<file path="src/rtl/plc_tx_frame_scheduler.sv">
// rtl/plc_tx_frame_scheduler.sv - round-robin framer sharing the serializer FIFO among byte sources
module plc_tx_frame_scheduler #(
  parameter int         N_SRC     = 4,
  parameter logic [7:0] SYNC_BYTE = 8'hA5,
  parameter int         GAP_CYC   = 8
) (
  input  logic               clk,
  input  logic               rst,
  input  logic [N_SRC-1:0]   src_req,
  input  logic [4*N_SRC-1:0] src_len,
  input  logic [8*N_SRC-1:0] src_data,
  output logic [N_SRC-1:0]   src_rd,
  output logic [N_SRC-1:0]   src_ack,
  output logic [N_SRC-1:0]   grant,
  input  logic               fifo_full,
  output logic               wr_fifo,
  output logic [7:0]         wr_data,
  input  logic               piso_done,
  output logic               busy
);

  localparam int IW = (N_SRC > 1) ? $clog2(N_SRC) : 1;
  localparam int GW = $clog2(GAP_CYC + 1);

  typedef enum logic [2:0] {
    S_IDLE, S_SYNC, S_HDR, S_PAY, S_CHK, S_DRAIN, S_GAP
  } state_t;

  state_t state, state_nx;

  logic [3:0]       rr_ptr, win_id, len_q, byte_cnt;
  logic [4:0]       done_cnt;
  logic [7:0]       chk;
  logic [GW-1:0]    gap_cnt;
  logic [N_SRC-1:0] grant_q;

  logic             arb_found;
  logic [3:0]       arb_id, arb_len;
  logic [4:0]       cand;
  logic [N_SRC-1:0] arb_onehot, win_onehot;
  logic [7:0]       pay_byte, hdr;
  logic             last_pay, drain_done, gap_last, counting;

  // Search starts one past the last winner and wraps, so every requester is reached within N_SRC steps.
  always_comb begin
    arb_found = 1'b0;
    arb_id    = rr_ptr;
    cand      = '0;
    for (int k = 1; k <= N_SRC; k++) begin
      cand = 5'(rr_ptr) + 5'(k);
      if (cand >= 5'(N_SRC)) cand = cand - 5'(N_SRC);
      if (!arb_found && src_req[cand[IW-1:0]]) begin
        arb_found = 1'b1;
        arb_id    = 4'(cand);
      end
    end
  end

  always_comb begin
    pay_byte   = '0;
    arb_len    = '0;
    arb_onehot = '0;
    win_onehot = '0;
    for (int i = 0; i < N_SRC; i++) begin
      arb_onehot[i] = (arb_id == 4'(i));
      win_onehot[i] = (win_id == 4'(i));
      if (win_id == 4'(i)) pay_byte = src_data[8*i +: 8];
      if (arb_id == 4'(i)) arb_len = src_len[4*i +: 4];
    end
  end

  assign hdr        = {win_id, len_q};
  assign last_pay   = (byte_cnt == len_q - 4'd1);
  assign drain_done = (done_cnt >= 5'(len_q) + 5'd3);
  assign gap_last   = (gap_cnt == GW'(GAP_CYC - 1));
  assign counting   = (state != S_IDLE) && (state != S_GAP);
  assign busy       = (state != S_IDLE);
  assign grant      = grant_q;

  always_ff @(posedge clk) begin
    if (rst) state <= S_IDLE;
    else     state <= state_nx;
  end

  always_comb begin
    state_nx = state;
    wr_fifo  = 1'b0;
    wr_data  = '0;
    src_rd   = '0;
    src_ack  = '0;
    case (state)
      S_IDLE: if (arb_found) state_nx = S_SYNC;
      S_SYNC: begin
        wr_fifo = !fifo_full;
        wr_data = SYNC_BYTE;
        if (wr_fifo) state_nx = S_HDR;
      end
      S_HDR: begin
        wr_fifo = !fifo_full;
        wr_data = hdr;
        if (wr_fifo) state_nx = (len_q == 4'd0) ? S_CHK : S_PAY;
      end
      S_PAY: begin
        wr_fifo = !fifo_full;
        wr_data = pay_byte;
        src_rd  = wr_fifo ? win_onehot : '0;
        if (wr_fifo && last_pay) state_nx = S_CHK;
      end
      S_CHK: begin
        wr_fifo = !fifo_full;
        wr_data = chk;
        if (wr_fifo) state_nx = S_DRAIN;
      end
      S_DRAIN: begin
        if (drain_done) begin
          src_ack  = grant_q;
          state_nx = S_GAP;
        end
      end
      S_GAP:   if (gap_last) state_nx = S_IDLE;
      default: state_nx = S_IDLE;
    endcase
  end

  always_ff @(posedge clk) begin
    if (rst) begin
      rr_ptr   <= 4'(N_SRC - 1);
      win_id   <= '0;
      len_q    <= '0;
      byte_cnt <= '0;
      done_cnt <= '0;
      chk      <= '0;
      gap_cnt  <= '0;
      grant_q  <= '0;
    end else begin
      case (state)
        S_IDLE: begin
          if (arb_found) begin
            grant_q  <= arb_onehot;
            win_id   <= arb_id;
            rr_ptr   <= arb_id;
            len_q    <= arb_len;
            chk      <= '0;
            done_cnt <= '0;
            byte_cnt <= '0;
          end
        end
        S_HDR: if (wr_fifo) chk <= hdr;
        S_PAY: begin
          if (wr_fifo) begin
            chk      <= chk ^ pay_byte;
            byte_cnt <= byte_cnt + 4'd1;
          end
        end
        S_DRAIN: begin
          if (drain_done) begin
            grant_q <= '0;
            gap_cnt <= '0;
          end
        end
        S_GAP:   gap_cnt <= gap_cnt + GW'(1);
        default: ;
      endcase
      // Serializer may shift bytes out while later bytes of the same frame are still being written.
      if (counting && piso_done && done_cnt != 5'h1F) done_cnt <= done_cnt + 5'd1;
    end
  end

endmodule

</file>
<file path="config.mk">
export PLATFORM = asap7
export DESIGN_NAME = plc_tx_frame_scheduler
export DESIGN_NICKNAME = d
export VERILOG_FILES = /design/src/rtl/plc_tx_frame_scheduler.sv
export SDC_FILE = /design/constraint.sdc
export NUM_CORES = 1
export LEC_CHECK = 0
export ABC_AREA = 1
export BUFFER_PORTS_ARGS = -buffer_cell BUFx2_ASAP7_75t_R
export CELL_PAD_IN_SITES_DETAIL_PLACEMENT = 0
export CELL_PAD_IN_SITES_GLOBAL_PLACEMENT = 1
export CORE_ASPECT_RATIO = 2
export CORE_UTILIZATION = 39
export CORNER = BC
export DETAILED_ROUTE_END_ITERATION = 8
export PLACE_DENSITY_LB_ADDON = 0.05
export REMOVE_ABC_BUFFERS = 1
export SLEW_MARGIN = 25
export SYNTH_ARGS = -nofsm -noshare
export SYNTH_HDL_FRONTEND = slang
export SYNTH_SLANG_ARGS = --single-unit
</file>
<file path="constraint.sdc">
# times in ps, capacitances in fF
create_clock -name clk -period 232 [get_ports clk]
set_input_delay 34.8 -clock clk [delete_from_list [all_inputs] [get_ports clk]]
set_output_delay 34.8 -clock clk [all_outputs]
set_load 1 [all_outputs]
</file>
; Word level (Yosys, flattened, before mapping)
; Index checks and enable logic that the tools add are counted.
[word_totals]
regBits = 40
in_bits = 56
[classes]
addsub = 13
magnitude_cmp = 9
n_eq_ne = 25
n_mux = 57
n_bitwise = 1
n_reduce_logical = 30
[op_table]
columns = op, count
row1 = 2-to-1 mux 4 bit, 20
row2 = 2-to-1 mux 8 bit, 7
row3 = case mux 8 bit (4 select lines), 1
row4 = 2-to-1 mux 3 bit, 8
row5 = case mux 4 bit (2 select lines), 3
row6 = case mux 8 bit (3 select lines), 1
row7 = case mux 3 bit (7 select lines), 1
row8 = >= comparator 5 x 3 -> 1 bit (second input constant), 4
row9 = inequality test 2 bit (second input constant), 9
row10 = == test 4 x 2 -> 1 bit (second input constant), 4
row11 = subtractor 4 x 3 -> 4 bit (second input constant), 4
row12 = adder 4 x 2 -> 5 bit (second input constant), 3
row13 = 2-to-1 mux 5 bit, 3
row14 = logical NOT 4 bit, 3
row15 = < comparator 2 x 3 -> 1 bit (second input constant), 4
row16 = nonzero test 2 bit, 5
row17 = == test 3 bit (second input constant), 3
row18 = 2-to-1 mux 1 bit, 9
row19 = adder 4 x 1 -> 4 bit (second input constant), 2
row20 = binary-select mux 1 bit (select 2 bit), 4
row21 = == test 4 x 1 -> 1 bit (second input constant), 2
row22 = XOR 8 bit, 1
row23 = logical AND 1 bit, 7
row24 = AND reduction 7 bit, 1
row25 = other kinds (18), 26

; Logic depth before layout (Yosys ltp)
; Gate-level depths: netlist of run 1.
[logic_depth]
word_depth = 20
depth_mapped = 14
ltp_nobuf = 13

; Worst setup path after synthesis of run 1
; OpenSTA, ideal clock, no wires.
[synth_timing]
path_kind = flip-flop to flip-flop
from = register rr_ptr[0]
to = register len_q[1]
t_arrival_ps = 250.5
setup_slack_ps = -33.8
path_stages_with_launch = 13
path_buffers = 2
period_less_slack_ps = 265.8
cell_sequence = DFFHQNx1 -> BUFx6f -> XOR2x1 -> OAI21x1 -> NAND2x2 -> NOR2x2 -> NOR2x1 -> AOI21x1 -> NOR2x2 -> BUFx12f -> AND3x1 -> NOR2x1 -> AOI21x1
[synth_between]
elab_chain_len = 20
word_cells_on_any_way = 47
[synth_rtl]
columns = element, line_no
row1 = "start, declared", 31  ; logic [3:0] rr_ptr, win_id, len_q, byte_cnt;
row2 = "start signal, assigned", 127  ; rr_ptr <= 4'(N_SRC - 1);
row3 = "start signal, assigned", 141  ; rr_ptr <= arb_id;
row4 = adder 4 x 1 -> 5 bit, 50  ; cand = 5'(rr_ptr) + 5'(k);
row5 = subtractor 4 x 3 -> 4 bit / >= comparator 5 x 3 -> 1 bit (equally long branches), 51  ; if (cand >= 5'(N_SRC)) cand = cand - 5'(N_SRC);
row6 = 2-to-1 mux 4 bit, 51
row7 = binary-select mux 1 bit (select 2 bit), 52  ; if (!arb_found && src_req[cand[IW-1:0]]) begin
row8 = 2-to-1 mux 1 bit (not written as such), 52
row9 = 2-to-1 mux 1 bit, 52
row10 = logical NOT 1 bit, 52
row11 = logical AND 1 bit, 52
row12 = 2-to-1 mux 1 bit, 52
row13 = logical NOT 1 bit, 52
row14 = logical AND 1 bit, 52
row15 = 2-to-1 mux 1 bit, 52
row16 = logical NOT 1 bit, 52
row17 = logical AND 1 bit, 52
row18 = 2-to-1 mux 4 bit, 52
row19 = logical NOT 4 bit, 68  ; if (arb_id == 4'(i)) arb_len = src_len[4*i +: 4];
row20 = 2-to-1 mux 4 bit (4 in a row), 68
row21 = "end signal, assigned", 142  ; len_q <= arb_len;
row22 = "end, declared", 31
; Parallel ways exist; a longest one is shown, timed or not. The select of a mux whose other input is x is not followed.
; A chain may end at the register's enable or synchronous reset.

; Worst setup path after layout of run 1
[layout_timing]
from = register len_q[1]
to = output port src_ack[0]
[layout_between]
elab_chain_len = 4
[layout_rtl]
columns = element, line_no
row1 = adder 4 x 2 -> 5 bit, 74  ; assign drain_done = (done_cnt >= 5'(len_q) + 5'd3);
row2 = >= comparator 5 bit, 74
row3 = 2-to-1 mux 4 bit, 115  ; if (drain_done) begin
row4 = 2-to-1 mux 4 bit, 91  ; case (state)
row5 = "end, declared", 13  ; output logic [N_SRC-1:0] src_ack,
; Every way passes these cells.

==> results of run 1 <==
cell type report:
cell class	instances	area, um^2	area share, %
flip-flops and latches	38	11.1	15.0
repair buffers	178	16.5	22.4
clock inverters	1	0.0729	0.0988
clock buffers	7	0.977	1.32
inverters	63	2.96	4.01
multi-input cells	343	38.8	52.5
well taps	118	3.44	4.66
layer usage:
metal	vias up	wire length (um)
M4	35	74
M3	157	791
M7	-	0
M2	2338	415
M6	0	0
M5	0	51
M1	1884	-
report_power, final:
| group | switching, W | total, W | internal, W | leakage [nW] |
|---|---|---|---|---|
| clock | 0.0000932 | 0.000205 | 0.000112 | 0.886 |
| combinational | 0.00132 | 0.00264 | 0.00133 | 44.9 |
| sequential | 0.0000428 | 0.000385 | 0.000343 | 6.22 |
| total | 0.00145 | 0.00323 | 0.00178 | 52.0 |
final timing paths:
kind / from / endpoint / slack [ps]
min: src_len[1] / len_q[1]$_SDFFE_PP0P_ / 6
min reg2reg: done_cnt[2]$_SDFFE_PP0P_ / done_cnt[2]$_SDFFE_PP0P_ / 47
max reg2reg: rr_ptr[0]$_SDFFE_PP1P_ / chk[0]$_SDFFE_PP0P_ / -21
max: len_q[1]$_SDFFE_PP0P_ / src_ack[0] / -38
per-stage QoR:
| step | area, um^2 | power (W) | worst slack (ps) | utilization (%) | hold slack (ps) |
|---|---|---|---|---|---|
| 5_1_grt | 73.8 | 0.00335 | -47.9 | 57.6 | 3.22 |
| 2_1_floorplan | 49.4 | 0.00183 | -107 | - | 29.5 |
| 4_1_cts | 72.0 | 0.00309 | -40.5 | 56.1 | 4.32 |
| 3_3_place_gp | 65.3 | 0.00248 | -19.4 | 50.9 | 47.2 |
| 3_5_place_dp | 65.3 | 0.00249 | -23.2 | 50.9 | 47.5 |
| 6_report | 73.8 | 0.00323 | -38.4 | 57.6 | 5.68 |
repair_timing:
action / 4_1_cts / 5_1_grt
pin swaps: 60 / 21
cloned: 7 / 0
hold endpoints to repair: 0 / 0
setup buffers: 17 / 12
setup endpoints to repair: 51 / 53
gates resized for setup: 85 / 19
logic make-up (layout without fill, tap and decap cells):
group | count (synthesis) | count (layout)
adder cells (fa/ha/maj) | 1 | 1
AND/OR/NAND/NOR | 196 | 200
AO/OA/AOI/OAI | 129 | 129
buffers and inverters | 83 | 249
flip-flops | 38 | 38
XOR/XNOR | 13 | 13
state kept, by name (all words and copies together), names as in the netlist:
signal and flops:
gap_cnt 4, done_cnt 5, grant 4, rr_ptr 4, chk 8, state 3, len_q 4, byte_cnt 4
win_id 2
cells in the final DEF, fill, tap and decap left out, types with 11 or more instances in the layout:
cell / count
NOR2x1: 37
NAND2x2: 12
NOR2x2: 14
XOR2x2: 11
AO21x1: 32
AND3x1: 36
AOI21x1: 33
BUFx2: 65
AND2x2: 13
DFFHQNx1: 37
INVx1: 51
OAI21x1: 22
BUFx6f: 24
BUFx3: 85
NAND2x1: 48
critical path, stage by stage (launching register included):
cell and delay (ps):
DFFHQNx1 43, AND2x4 18, NOR2x2 10, NAND2x1 15, XOR2x2 26, AND3x1 18
NAND2x1 8, NAND2x1 14, NAND2x2 13, NOR2x1 10, BUFx3 14
==> impl_metrics.env, run 1 <==
export IMPL_synth_compound_area_share_pct=28.3
export IMPL_grt_setup_unrepaired="yes"
export IMPL_use_m4_pct=2.22
export IMPL_crit_path_start_kind="flip-flop"
export IMPL_die_h_um=18.2
export IMPL_p_leak_nw=52.0
export IMPL_ctsHoldBuffers=0
export IMPL_clockRootBuffer="BUFx4"
export IMPL_dieArea_um2=184
export IMPL_synth_area_leader_cell="DFFHQNx1"
export IMPL_run_status="finished with violations"
export IMPL_end_kind="output port"
export IMPL_seq_area_frac_synth_pct=21.6
export IMPL_viasPerCell=5.90
export IMPL_path_clk_slew_ps=19
export IMPL_worst_slew_pin_slew_ps=60.5
export IMPL_fin_skew_ps=2.68
export IMPL_num_rows=59
export IMPL_synth_avg_cell_area_um2=0.112
export IMPL_relSlewSlack_pct=81.1
export IMPL_synthTopCellsByCount="INVx1, NAND2x1, NOR2x1"
export IMPL_overflow=0
export IMPL_vias=4414
export IMPL_port_buffers=77
export IMPL_synth_top_cell_area_share_pct=21.6
export IMPL_nets=685
export IMPL_synthAdderAreaFrac_pct=0.256
export IMPL_route_detailed_drc=0
export IMPL_period_share_pct=117
export IMPL_drt_iter0_drc=68
export IMPL_critPathMaxFanout=5
export IMPL_h_tree_depth=2
export IMPL_yosysWarningCount=1
export IMPL_synth_xor_area_share_pct=4.09
export IMPL_rr_worst_depth=12
export IMPL_required_ps=197
export IMPL_p_per_area_nw_per_um2=43800
export IMPL_drive_above_1_share_pct=47.0
export IMPL_ant_nets=0
export IMPL_place_congestion=0.558
export IMPL_ys_types=35
export IMPL_grt_usage_pct=9.28
export IMPL_grt_pass1_wl_um=2140
export IMPL_diodes=0
export IMPL_ir_drop_mv=10.3
export IMPL_clock_sinks=38
export IMPL_clk_latency_ps=43
export IMPL_m2_usage_pct=15.6
export IMPL_grt_pass1_vias=4611
export IMPL_maxSlewViolCount=0
export IMPL_cp_arrival_ps=236
export IMPL_crit_type="flip-flop to output port"
export IMPL_ys_ff_latch=38
export IMPL_synth_simple_area_share_pct=36.6
export IMPL_grt_start_max_net_pins=18
export IMPL_synth_ff_type="DFFHQNx1"
export IMPL_hp_class="input port to flip-flop"
export IMPL_max_cap_violations=0
export IMPL_cts_made_buffers=5
export IMPL_avgRoutedWirePerCell_um=1.78
export IMPL_fin_ws_ps=-38.4
export IMPL_firstDrtPassIters=4
export IMPL_fmax_mhz=3700
export IMPL_fin_crit_ps=270
export IMPL_timing_setup_tns_ps=-763
export IMPL_num_fill_cells=784
export IMPL_yosys_top_cells_area="DFFHQNx1, NAND2x1, NOR2x1, AND3x1, AOI21x1"
export IMPL_clockBufferDepth=2
export IMPL_fp_dieW_um=10.1
export IMPL_grtUsagem3_pct=23.1
export IMPL_syn_to_final_growth_pct=43.8
export IMPL_netlist_instances=460
export IMPL_yosysMostFrequentCell="INVx1"
export IMPL_core_area_um2=128
export IMPL_violations="setup timing"
export IMPL_hold_viol_final=0
export IMPL_final_cells=748
export IMPL_synth_area_um2=51.3
export IMPL_async_flop_share_pct=0
export IMPL_io_pin_count=78
export IMPL_synth_comb_area_leader="simple AND/OR/NAND/NOR gates"
export IMPL_min_path_cells=3
export IMPL_wl_um=1330
export IMPL_dp_hpwl_um=1060
export IMPL_start_util_pct=40.1
export IMPL_tritoncts="done"
export IMPL_top_usage_layer="M3"
export IMPL_setup_violations=45
export IMPL_placed_cells=706
No activity file was read; power rests on OpenSTA's default activity.
==> run 2: changes to the inputs <==
--- a/config.mk
+++ b/config.mk
@@ -13,7 +13,8 @@
 export CORE_UTILIZATION = 39
 export CORNER = BC
 export DETAILED_ROUTE_END_ITERATION = 8
-export PLACE_DENSITY_LB_ADDON = 0.05
+export MAX_ROUTING_LAYER = M5
+export PLACE_DENSITY_LB_ADDON = 0.1
 export REMOVE_ABC_BUFFERS = 1
 export SLEW_MARGIN = 25
 export SYNTH_ARGS = -nofsm -noshare
==> constraint.sdc (replaced) <==
# times in ps, capacitances in fF
create_clock -name clk -period 225 [get_ports clk]
set_input_delay 33.75 -clock clk [delete_from_list [all_inputs] [get_ports clk]]
set_output_delay 33.75 -clock clk [all_outputs]
set_load 1 [all_outputs]
==> run 2 against run 1 <==
  * The flow still finishes with violations (setup timing)
  * Critical endpoint is now src_ack[1]
  * Sequential share of layout area down 0.077 points
  * Routed wire length up 2.6%
  * Largest cell class unchanged
  * Combinational power about the same
  * Flip-flop and latch count unchanged
  * Critical path depth unchanged
  * Die area unchanged
==> impl_metrics.env, run 2 (same netlist as run 1, synthesis figures left out) <==
export IMPL_cp_arrival_ps=234
export IMPL_core_area_um2=128
export IMPL_dp_hpwl_um=1040
export IMPL_timing_setup_tns_ps=-1022
export IMPL_period_share_pct=119
export IMPL_syn_to_final_growth_pct=45.1
export IMPL_combPwrFrac_pct=82.3
export IMPL_switchingPower_w=0.00151
export IMPL_avgRoutedWirePerCell_um=1.81
export IMPL_ant_nets=0
export IMPL_m3_length_um=817
export IMPL_fp_dieW_um=10.1
export IMPL_setup_violations=47
export IMPL_seq_power_share_pct=12.6
export IMPL_required_ps=191
export IMPL_fin_crit_ps=268
export IMPL_grt_usage_pct=12.3
export IMPL_top_signal_layer_used="M5"
export IMPL_grt_setup_unrepaired="yes"
export IMPL_io_pin_count=78
export IMPL_hold_viol_final=0
export IMPL_end_kind="output port"
export IMPL_die_h_um=18.2
export IMPL_cts_made_buffers=5
export IMPL_largest_reg_flops=8
export IMPL_tritoncts="done"
export IMPL_vias=4482
export IMPL_overflow=0
export IMPL_fin_skew_ps=3.01
export IMPL_start_util_pct=40.1
export IMPL_hp_class="input port to flip-flop"
export IMPL_run_status="finished with violations"
export IMPL_wl_um=1370
export IMPL_h_tree_depth=2
export IMPL_crit_type="flip-flop to output port"
export IMPL_route_detailed_drc=0
export IMPL_regMostFlops="chk"
export IMPL_crit_path_start_kind="flip-flop"
export IMPL_p_leak_nw=52.9
export IMPL_m2Wirelength_um=454
export IMPL_relSlewSlack_pct=80.8
export IMPL_drive_above_1_share_pct=49.0
export IMPL_viasPerCell=5.92
export IMPL_maxSlewViolCount=0
export IMPL_reg_top3="chk: 8 flops, done_cnt: 5 flops"
export IMPL_dieArea_um2=184
export IMPL_place_congestion=0.593
export IMPL_drt_iter0_drc=78
export IMPL_final_common_cell="BUFx3"
export IMPL_fmax_mhz=3730
export IMPL_clk_latency_ps=44
export IMPL_ir_drop_mv=10.0
export IMPL_layout_common_cells="BUFx3, BUFx2, NAND2x1"
export IMPL_grt_pass1_wl_um=2170
export IMPL_hold_ws_ps=4.28
export IMPL_worst_slew_pin_slew_ps=61.5
export IMPL_firstDrtPassIters=2
export IMPL_p_sw_share_pct=46.4
export IMPL_fin_ws_ps=-42.9
export IMPL_num_rows=59
export IMPL_p_per_area_nw_per_um2=43600
export IMPL_nets=694
export IMPL_p_clk_share_pct=5.1
export IMPL_violations="setup timing"
export IMPL_clockBufferDepth=2
export IMPL_wl_m4_um=56
export IMPL_clock_sinks=38
export IMPL_path_clk_slew_ps=20
export IMPL_grt_pass1_vias=4563
export IMPL_max_cap_violations=0
export IMPL_diodes=0
export IMPL_grt_start_max_net_pins=18
export IMPL_port_buffers=77
export IMPL_intPower_w=0.00174
export IMPL_clockRootBuffer="BUFx4"
export IMPL_critPathMaxFanout=5
==> run 2: cell count changes in the layout (fill, tap and decap cells not counted), moves of 3 or more <==
cell	before	now
DFFHQNx2	1	4
NOR2x2	14	17
AND3x2	4	1
BUFx3	85	94
INVx1	51	47
INVx2	10	13
AND3x4	8	11
DFFHQNx1	37	34
==> run 2: critical path: stages, from the launching register on <==
cell and delay (ps):
DFFHQNx1 43, AND2x4 19, NOR2x2 10, NAND2x1 13, XOR2x2 26, AND3x1 18
NAND2x1 8, NAND2x1 14, NAND2x2 13, NOR2x1 10, BUFx3 14
==> run 2: area by class of cell <==
type                       count  area [um^2]
clock buffer                   5        0.510
clock inverter                 3        0.248
fill                         818         53.7
inverter                      63         3.03
multi-input combinational    344         39.2
sequential                    38         11.1
tap                          118         3.44
timing repair buffer         186         16.9
==> run 2: power groups by stage <==
| stage | clock network, W | logic [W] | registers, W |
|---|---|---|---|
| 6_report | 0.000166 | 0.00267 | 0.000408 |
| 5_1_grt | 0.000173 | 0.00277 | 0.000411 |
| 4_1_cts | 0.000166 | 0.00254 | 0.000407 |
| 3_5_place_dp | 0 | 0.00208 | 0.000415 |
| 3_3_place_gp | 0 | 0.00207 | 0.000414 |
| 2_1_floorplan | 0 | 0.00145 | 0.000437 |
==> run 2: worst paths after layout <==
check                                           endpoint  cells after the start                startpoint  slack [ps]
worst min register to register  done_cnt[2]$_SDFFE_PP0P_                      1  done_cnt[2]$_SDFFE_PP0P_          48
worst max register to register     len_q[0]$_SDFFE_PP0P_                     14    rr_ptr[0]$_SDFFE_PP1P_         -28
worst min-delay path               len_q[0]$_SDFFE_PP0P_                      3                src_len[0]           4
worst max-delay path                          src_ack[1]                     10     len_q[0]$_SDFFE_PP0P_         -43
==> run 2: through the flow <==
stage	utilization (%)	total power, W	worst slack (ps)	cell area (um^2)	instances
finish	58.1	0.00325	-42.9	74.5	757
global route	58.1	0.00336	-51.8	74.5	757
CTS	56.6	0.00312	-47.1	72.5	747
detailed placement	50.6	0.00249	-38.2	64.9	704
global placement	50.6	0.00248	-32.7	64.9	704
floorplan	-	0.00188	-114	49.4	440
==> run 2: layer usage <==
layer  GRT usage, %  vias to the layer above
M2             16.8                     2390
M6                -                        0
M1                -                     1903
M5             2.46                        0
M4             1.64                       35
M7                -                        -
M3             23.7                      154
==> run 2: timing repair <==
| item | CTS | global route |
|---|---|---|
| hold endpoints to repair | 0 | 0 |
| hold buffers | 0 | 0 |
| setup buffers | 28 | 12 |
| gates resized for setup | 88 | 24 |
| setup endpoints to repair | 55 | 55 |
| gates cloned | 8 | 1 |
| pin swaps | 73 | 40 |
==> run 3: changes to the inputs <==
--- a/config.mk
+++ b/config.mk
@@ -12,10 +12,12 @@
 export CORE_ASPECT_RATIO = 2
 export CORE_UTILIZATION = 39
 export CORNER = BC
+export CTS_CLUSTER_SIZE = 10
 export DETAILED_ROUTE_END_ITERATION = 8
 export MAX_ROUTING_LAYER = M5
 export PLACE_DENSITY_LB_ADDON = 0.1
 export REMOVE_ABC_BUFFERS = 1
+export SKIP_LAST_GASP = 1
 export SLEW_MARGIN = 25
 export SYNTH_ARGS = -nofsm -noshare
 export SYNTH_HDL_FRONTEND = slang
==> run 3 against run 2 <==
  * The flow still finishes with violations (setup timing)
  * Sequential power about the same
  * Via count decreased by 0.42%
  * Power decreased by 0.79%
  * Worst hold slack improved by 0.085 ps
  * Cell count decreased by 0.26%
  * Global-route usage about the same
  * Sequential share of layout area increased by 0.12 points
  * Routed wire length decreased by 0.66%
  * Critical endpoint unchanged
==> impl_metrics.env, run 3 (same netlist as run 1, synthesis figures left out) <==
export IMPL_p_per_area_nw_per_um2=43600
export IMPL_grt_pass1_vias=4562
export IMPL_combPwrFrac_pct=82.3
export IMPL_p_clk_share_pct=5.1
export IMPL_h_tree_depth=2
export IMPL_ff_latch_area_um2=11.1
export IMPL_dieArea_um2=184
export IMPL_wl_um=1360
export IMPL_final_cells=755
export IMPL_grt_pass1_wl_um=2170
export IMPL_fin_ws_ps=-42.8
export IMPL_endpoint="src_ack[1]"
export IMPL_hp_class="input port to flip-flop"
export IMPL_violations="setup timing"
export IMPL_fin_crit_ps=268
export IMPL_viasPerCell=5.91
export IMPL_multi_input_area_um2=39.0
export IMPL_grt_start_max_net_pins=18
export IMPL_largest_reg_flops=8
export IMPL_path_clk_slew_ps=20
export IMPL_crit_path_start_kind="flip-flop"
export IMPL_num_fill_cells=813
export IMPL_required_ps=191
export IMPL_final_common_cell="BUFx3"
export IMPL_end_kind="output port"
export IMPL_fin_skew_ps=2.71
export IMPL_cpMaxStageDelayCell="DFFHQNx1"
export IMPL_die_h_um=18.2
export IMPL_regMostFlops="chk"
export IMPL_cp_arrival_ps=234
export IMPL_setup_violations=51
export IMPL_fmax_mhz=3730
export IMPL_grt_setup_unrepaired="yes"
export IMPL_firstDrtPassIters=3
export IMPL_clk_latency_ps=44
export IMPL_seq_power_share_pct=12.6
export IMPL_ir_drop_mv=10.0
export IMPL_tritoncts="done"
export IMPL_nets=692
export IMPL_vias=4463
export IMPL_layout_common_cells="BUFx3, BUFx2, INVx1, NAND2x1, AND3x1"
export IMPL_cts_made_buffers=5
export IMPL_relSlewSlack_pct=80.8
export IMPL_overflow=0
export IMPL_switchingPower_w=0.00149
export IMPL_crit_type="flip-flop to output port"
export IMPL_clockRootBuffer="BUFx4"
export IMPL_route_detailed_drc=0
export IMPL_syn_to_final_growth_pct=44.0
export IMPL_max_cap_violations=0
export IMPL_crit_top_cell="NAND2x1"
export IMPL_reg_top3="chk: 8 flops, done_cnt: 5 flops"
export IMPL_port_buffers=77
export IMPL_intPower_w=0.00173
export IMPL_rr_worst_depth=14
export IMPL_diodes=0
export IMPL_crit_start="len_q[0]$_SDFFE_PP0P_"
export IMPL_rrSetupSlack_ps=-29
export IMPL_critPathMaxFanout=5
export IMPL_dp_hpwl_um=1040
export IMPL_run_status="finished with violations"
export IMPL_p_sw_share_pct=46.4
export IMPL_start_util_pct=40.1
export IMPL_worst_slew_pin_slew_ps=61.4
export IMPL_maxSlewViolCount=0
export IMPL_fp_dieW_um=10.1
export IMPL_io_pin_count=78
export IMPL_avgRoutedWirePerCell_um=1.80
export IMPL_core_area_um2=128
export IMPL_hold_viol_final=0
export IMPL_drt_iter0_drc=54
export IMPL_drive_above_1_share_pct=48.5
export IMPL_grt_usage_pct=12.3
export IMPL_r2r_start="rr_ptr[0]$_SDFFE_PP1P_"
export IMPL_slowest_delay_ps=43
export IMPL_rr_endpoint="len_q[1]$_SDFFE_PP0P_"
export IMPL_place_congestion=0.593
export IMPL_period_share_pct=119
export IMPL_num_rows=59
export IMPL_clock_sinks=38
export IMPL_crit_chain="AND2x4 > NOR2x2 > NAND2x1 > XOR2x2 > AND3x1 > NAND2x1 > NAND2x1 > NAND2x2 > NOR2x1 > BUFx3"
export IMPL_hold_ws_ps=4.36
export IMPL_dpl_worst_slack_ps=-38.2
export IMPL_ant_nets=0
export IMPL_placed_cells=704
export IMPL_p_leak_nw=52.2
export IMPL_clockBufferDepth=2
==> run 3: changes by cell type in the layout (fill, tap and decap cells not counted), sizes merged <==
| cell | delta |
|---|---|
| BUF | -2 |
==> run 3: per-layer routing <==
metal	GRT usage, %	share of wire [%]	wire (um)	up-vias
M4	1.64	3.8	51	38
M3	23.7	60	817	157
M7	-	0	0	-
M6	-	0	0	0
M2	16.8	33	449	2369
M1	-	-	-	1899
M5	2.49	2.9	40	0
==> run 3: worst min path at each step <==
stage	start	endpoint	cells past startpoint
after floorplan	rst	byte_cnt[2]$_SDFFE_PP0P_	1
after global placement	chk[6]$_SDFFE_PP0P_	chk[6]$_SDFFE_PP0P_	2
after detailed placement	chk[2]$_SDFFE_PP0P_	chk[2]$_SDFFE_PP0P_	2
after CTS	src_len[11]	len_q[3]$_SDFFE_PP0P_	3
after global routing	src_len[11]	len_q[3]$_SDFFE_PP0P_	3
final	src_len[1]	len_q[1]$_SDFFE_PP0P_	3
==> run 3: repair_timing <==
action	in CTS	in global routing
gates cloned	8	0
pin swaps	65	40
hold buffers	0	0
resized for setup	87	15
setup endpoints to repair	55	55
setup buffers	28	10
==> run 3: critical path, delay by kind of cell, from the launching register on <==
| kind | cells | cell delay, ps |
|---|---|---|
| AND/OR/NAND/NOR | 8 | 105 |
| XOR/XNOR | 1 | 26 |
| flip-flops | 1 | 43 |
| buffers and inverters | 1 | 14 |
==> run 3: area by class of cell <==
type | count | share of cell area [%]
inverter | 63 | 4.02
clock inverter | 3 | 0.335
clock buffer | 5 | 0.690
multi-input combinational | 344 | 52.8
timing repair buffer | 184 | 22.5
sequential | 38 | 15.1
tap | 118 | 4.66
==> run 3: power by group through the flow <==
stage | registers [W] | logic, W | clock network, W
floorplan | 0.000437 | 0.00145 | 0
global placement | 0.000414 | 0.00207 | 0
detailed placement | 0.000415 | 0.00208 | 0
CTS | 0.000407 | 0.00254 | 0.000166
global route | 0.000410 | 0.00275 | 0.000173
finish | 0.000406 | 0.00265 | 0.000165
==> run 3: through the flow <==
step	util (%)	setup TNS (ps)	cell area, um^2	power, W
after floorplan	-	-2599	49.4	0.00188
after global placement	50.6	-871	64.9	0.00248
after detailed placement	50.6	-929	64.9	0.00249
after CTS	56.6	-1014	72.5	0.00312
after global routing	57.7	-1432	73.9	0.00333
final	57.7	-1055	73.9	0.00322
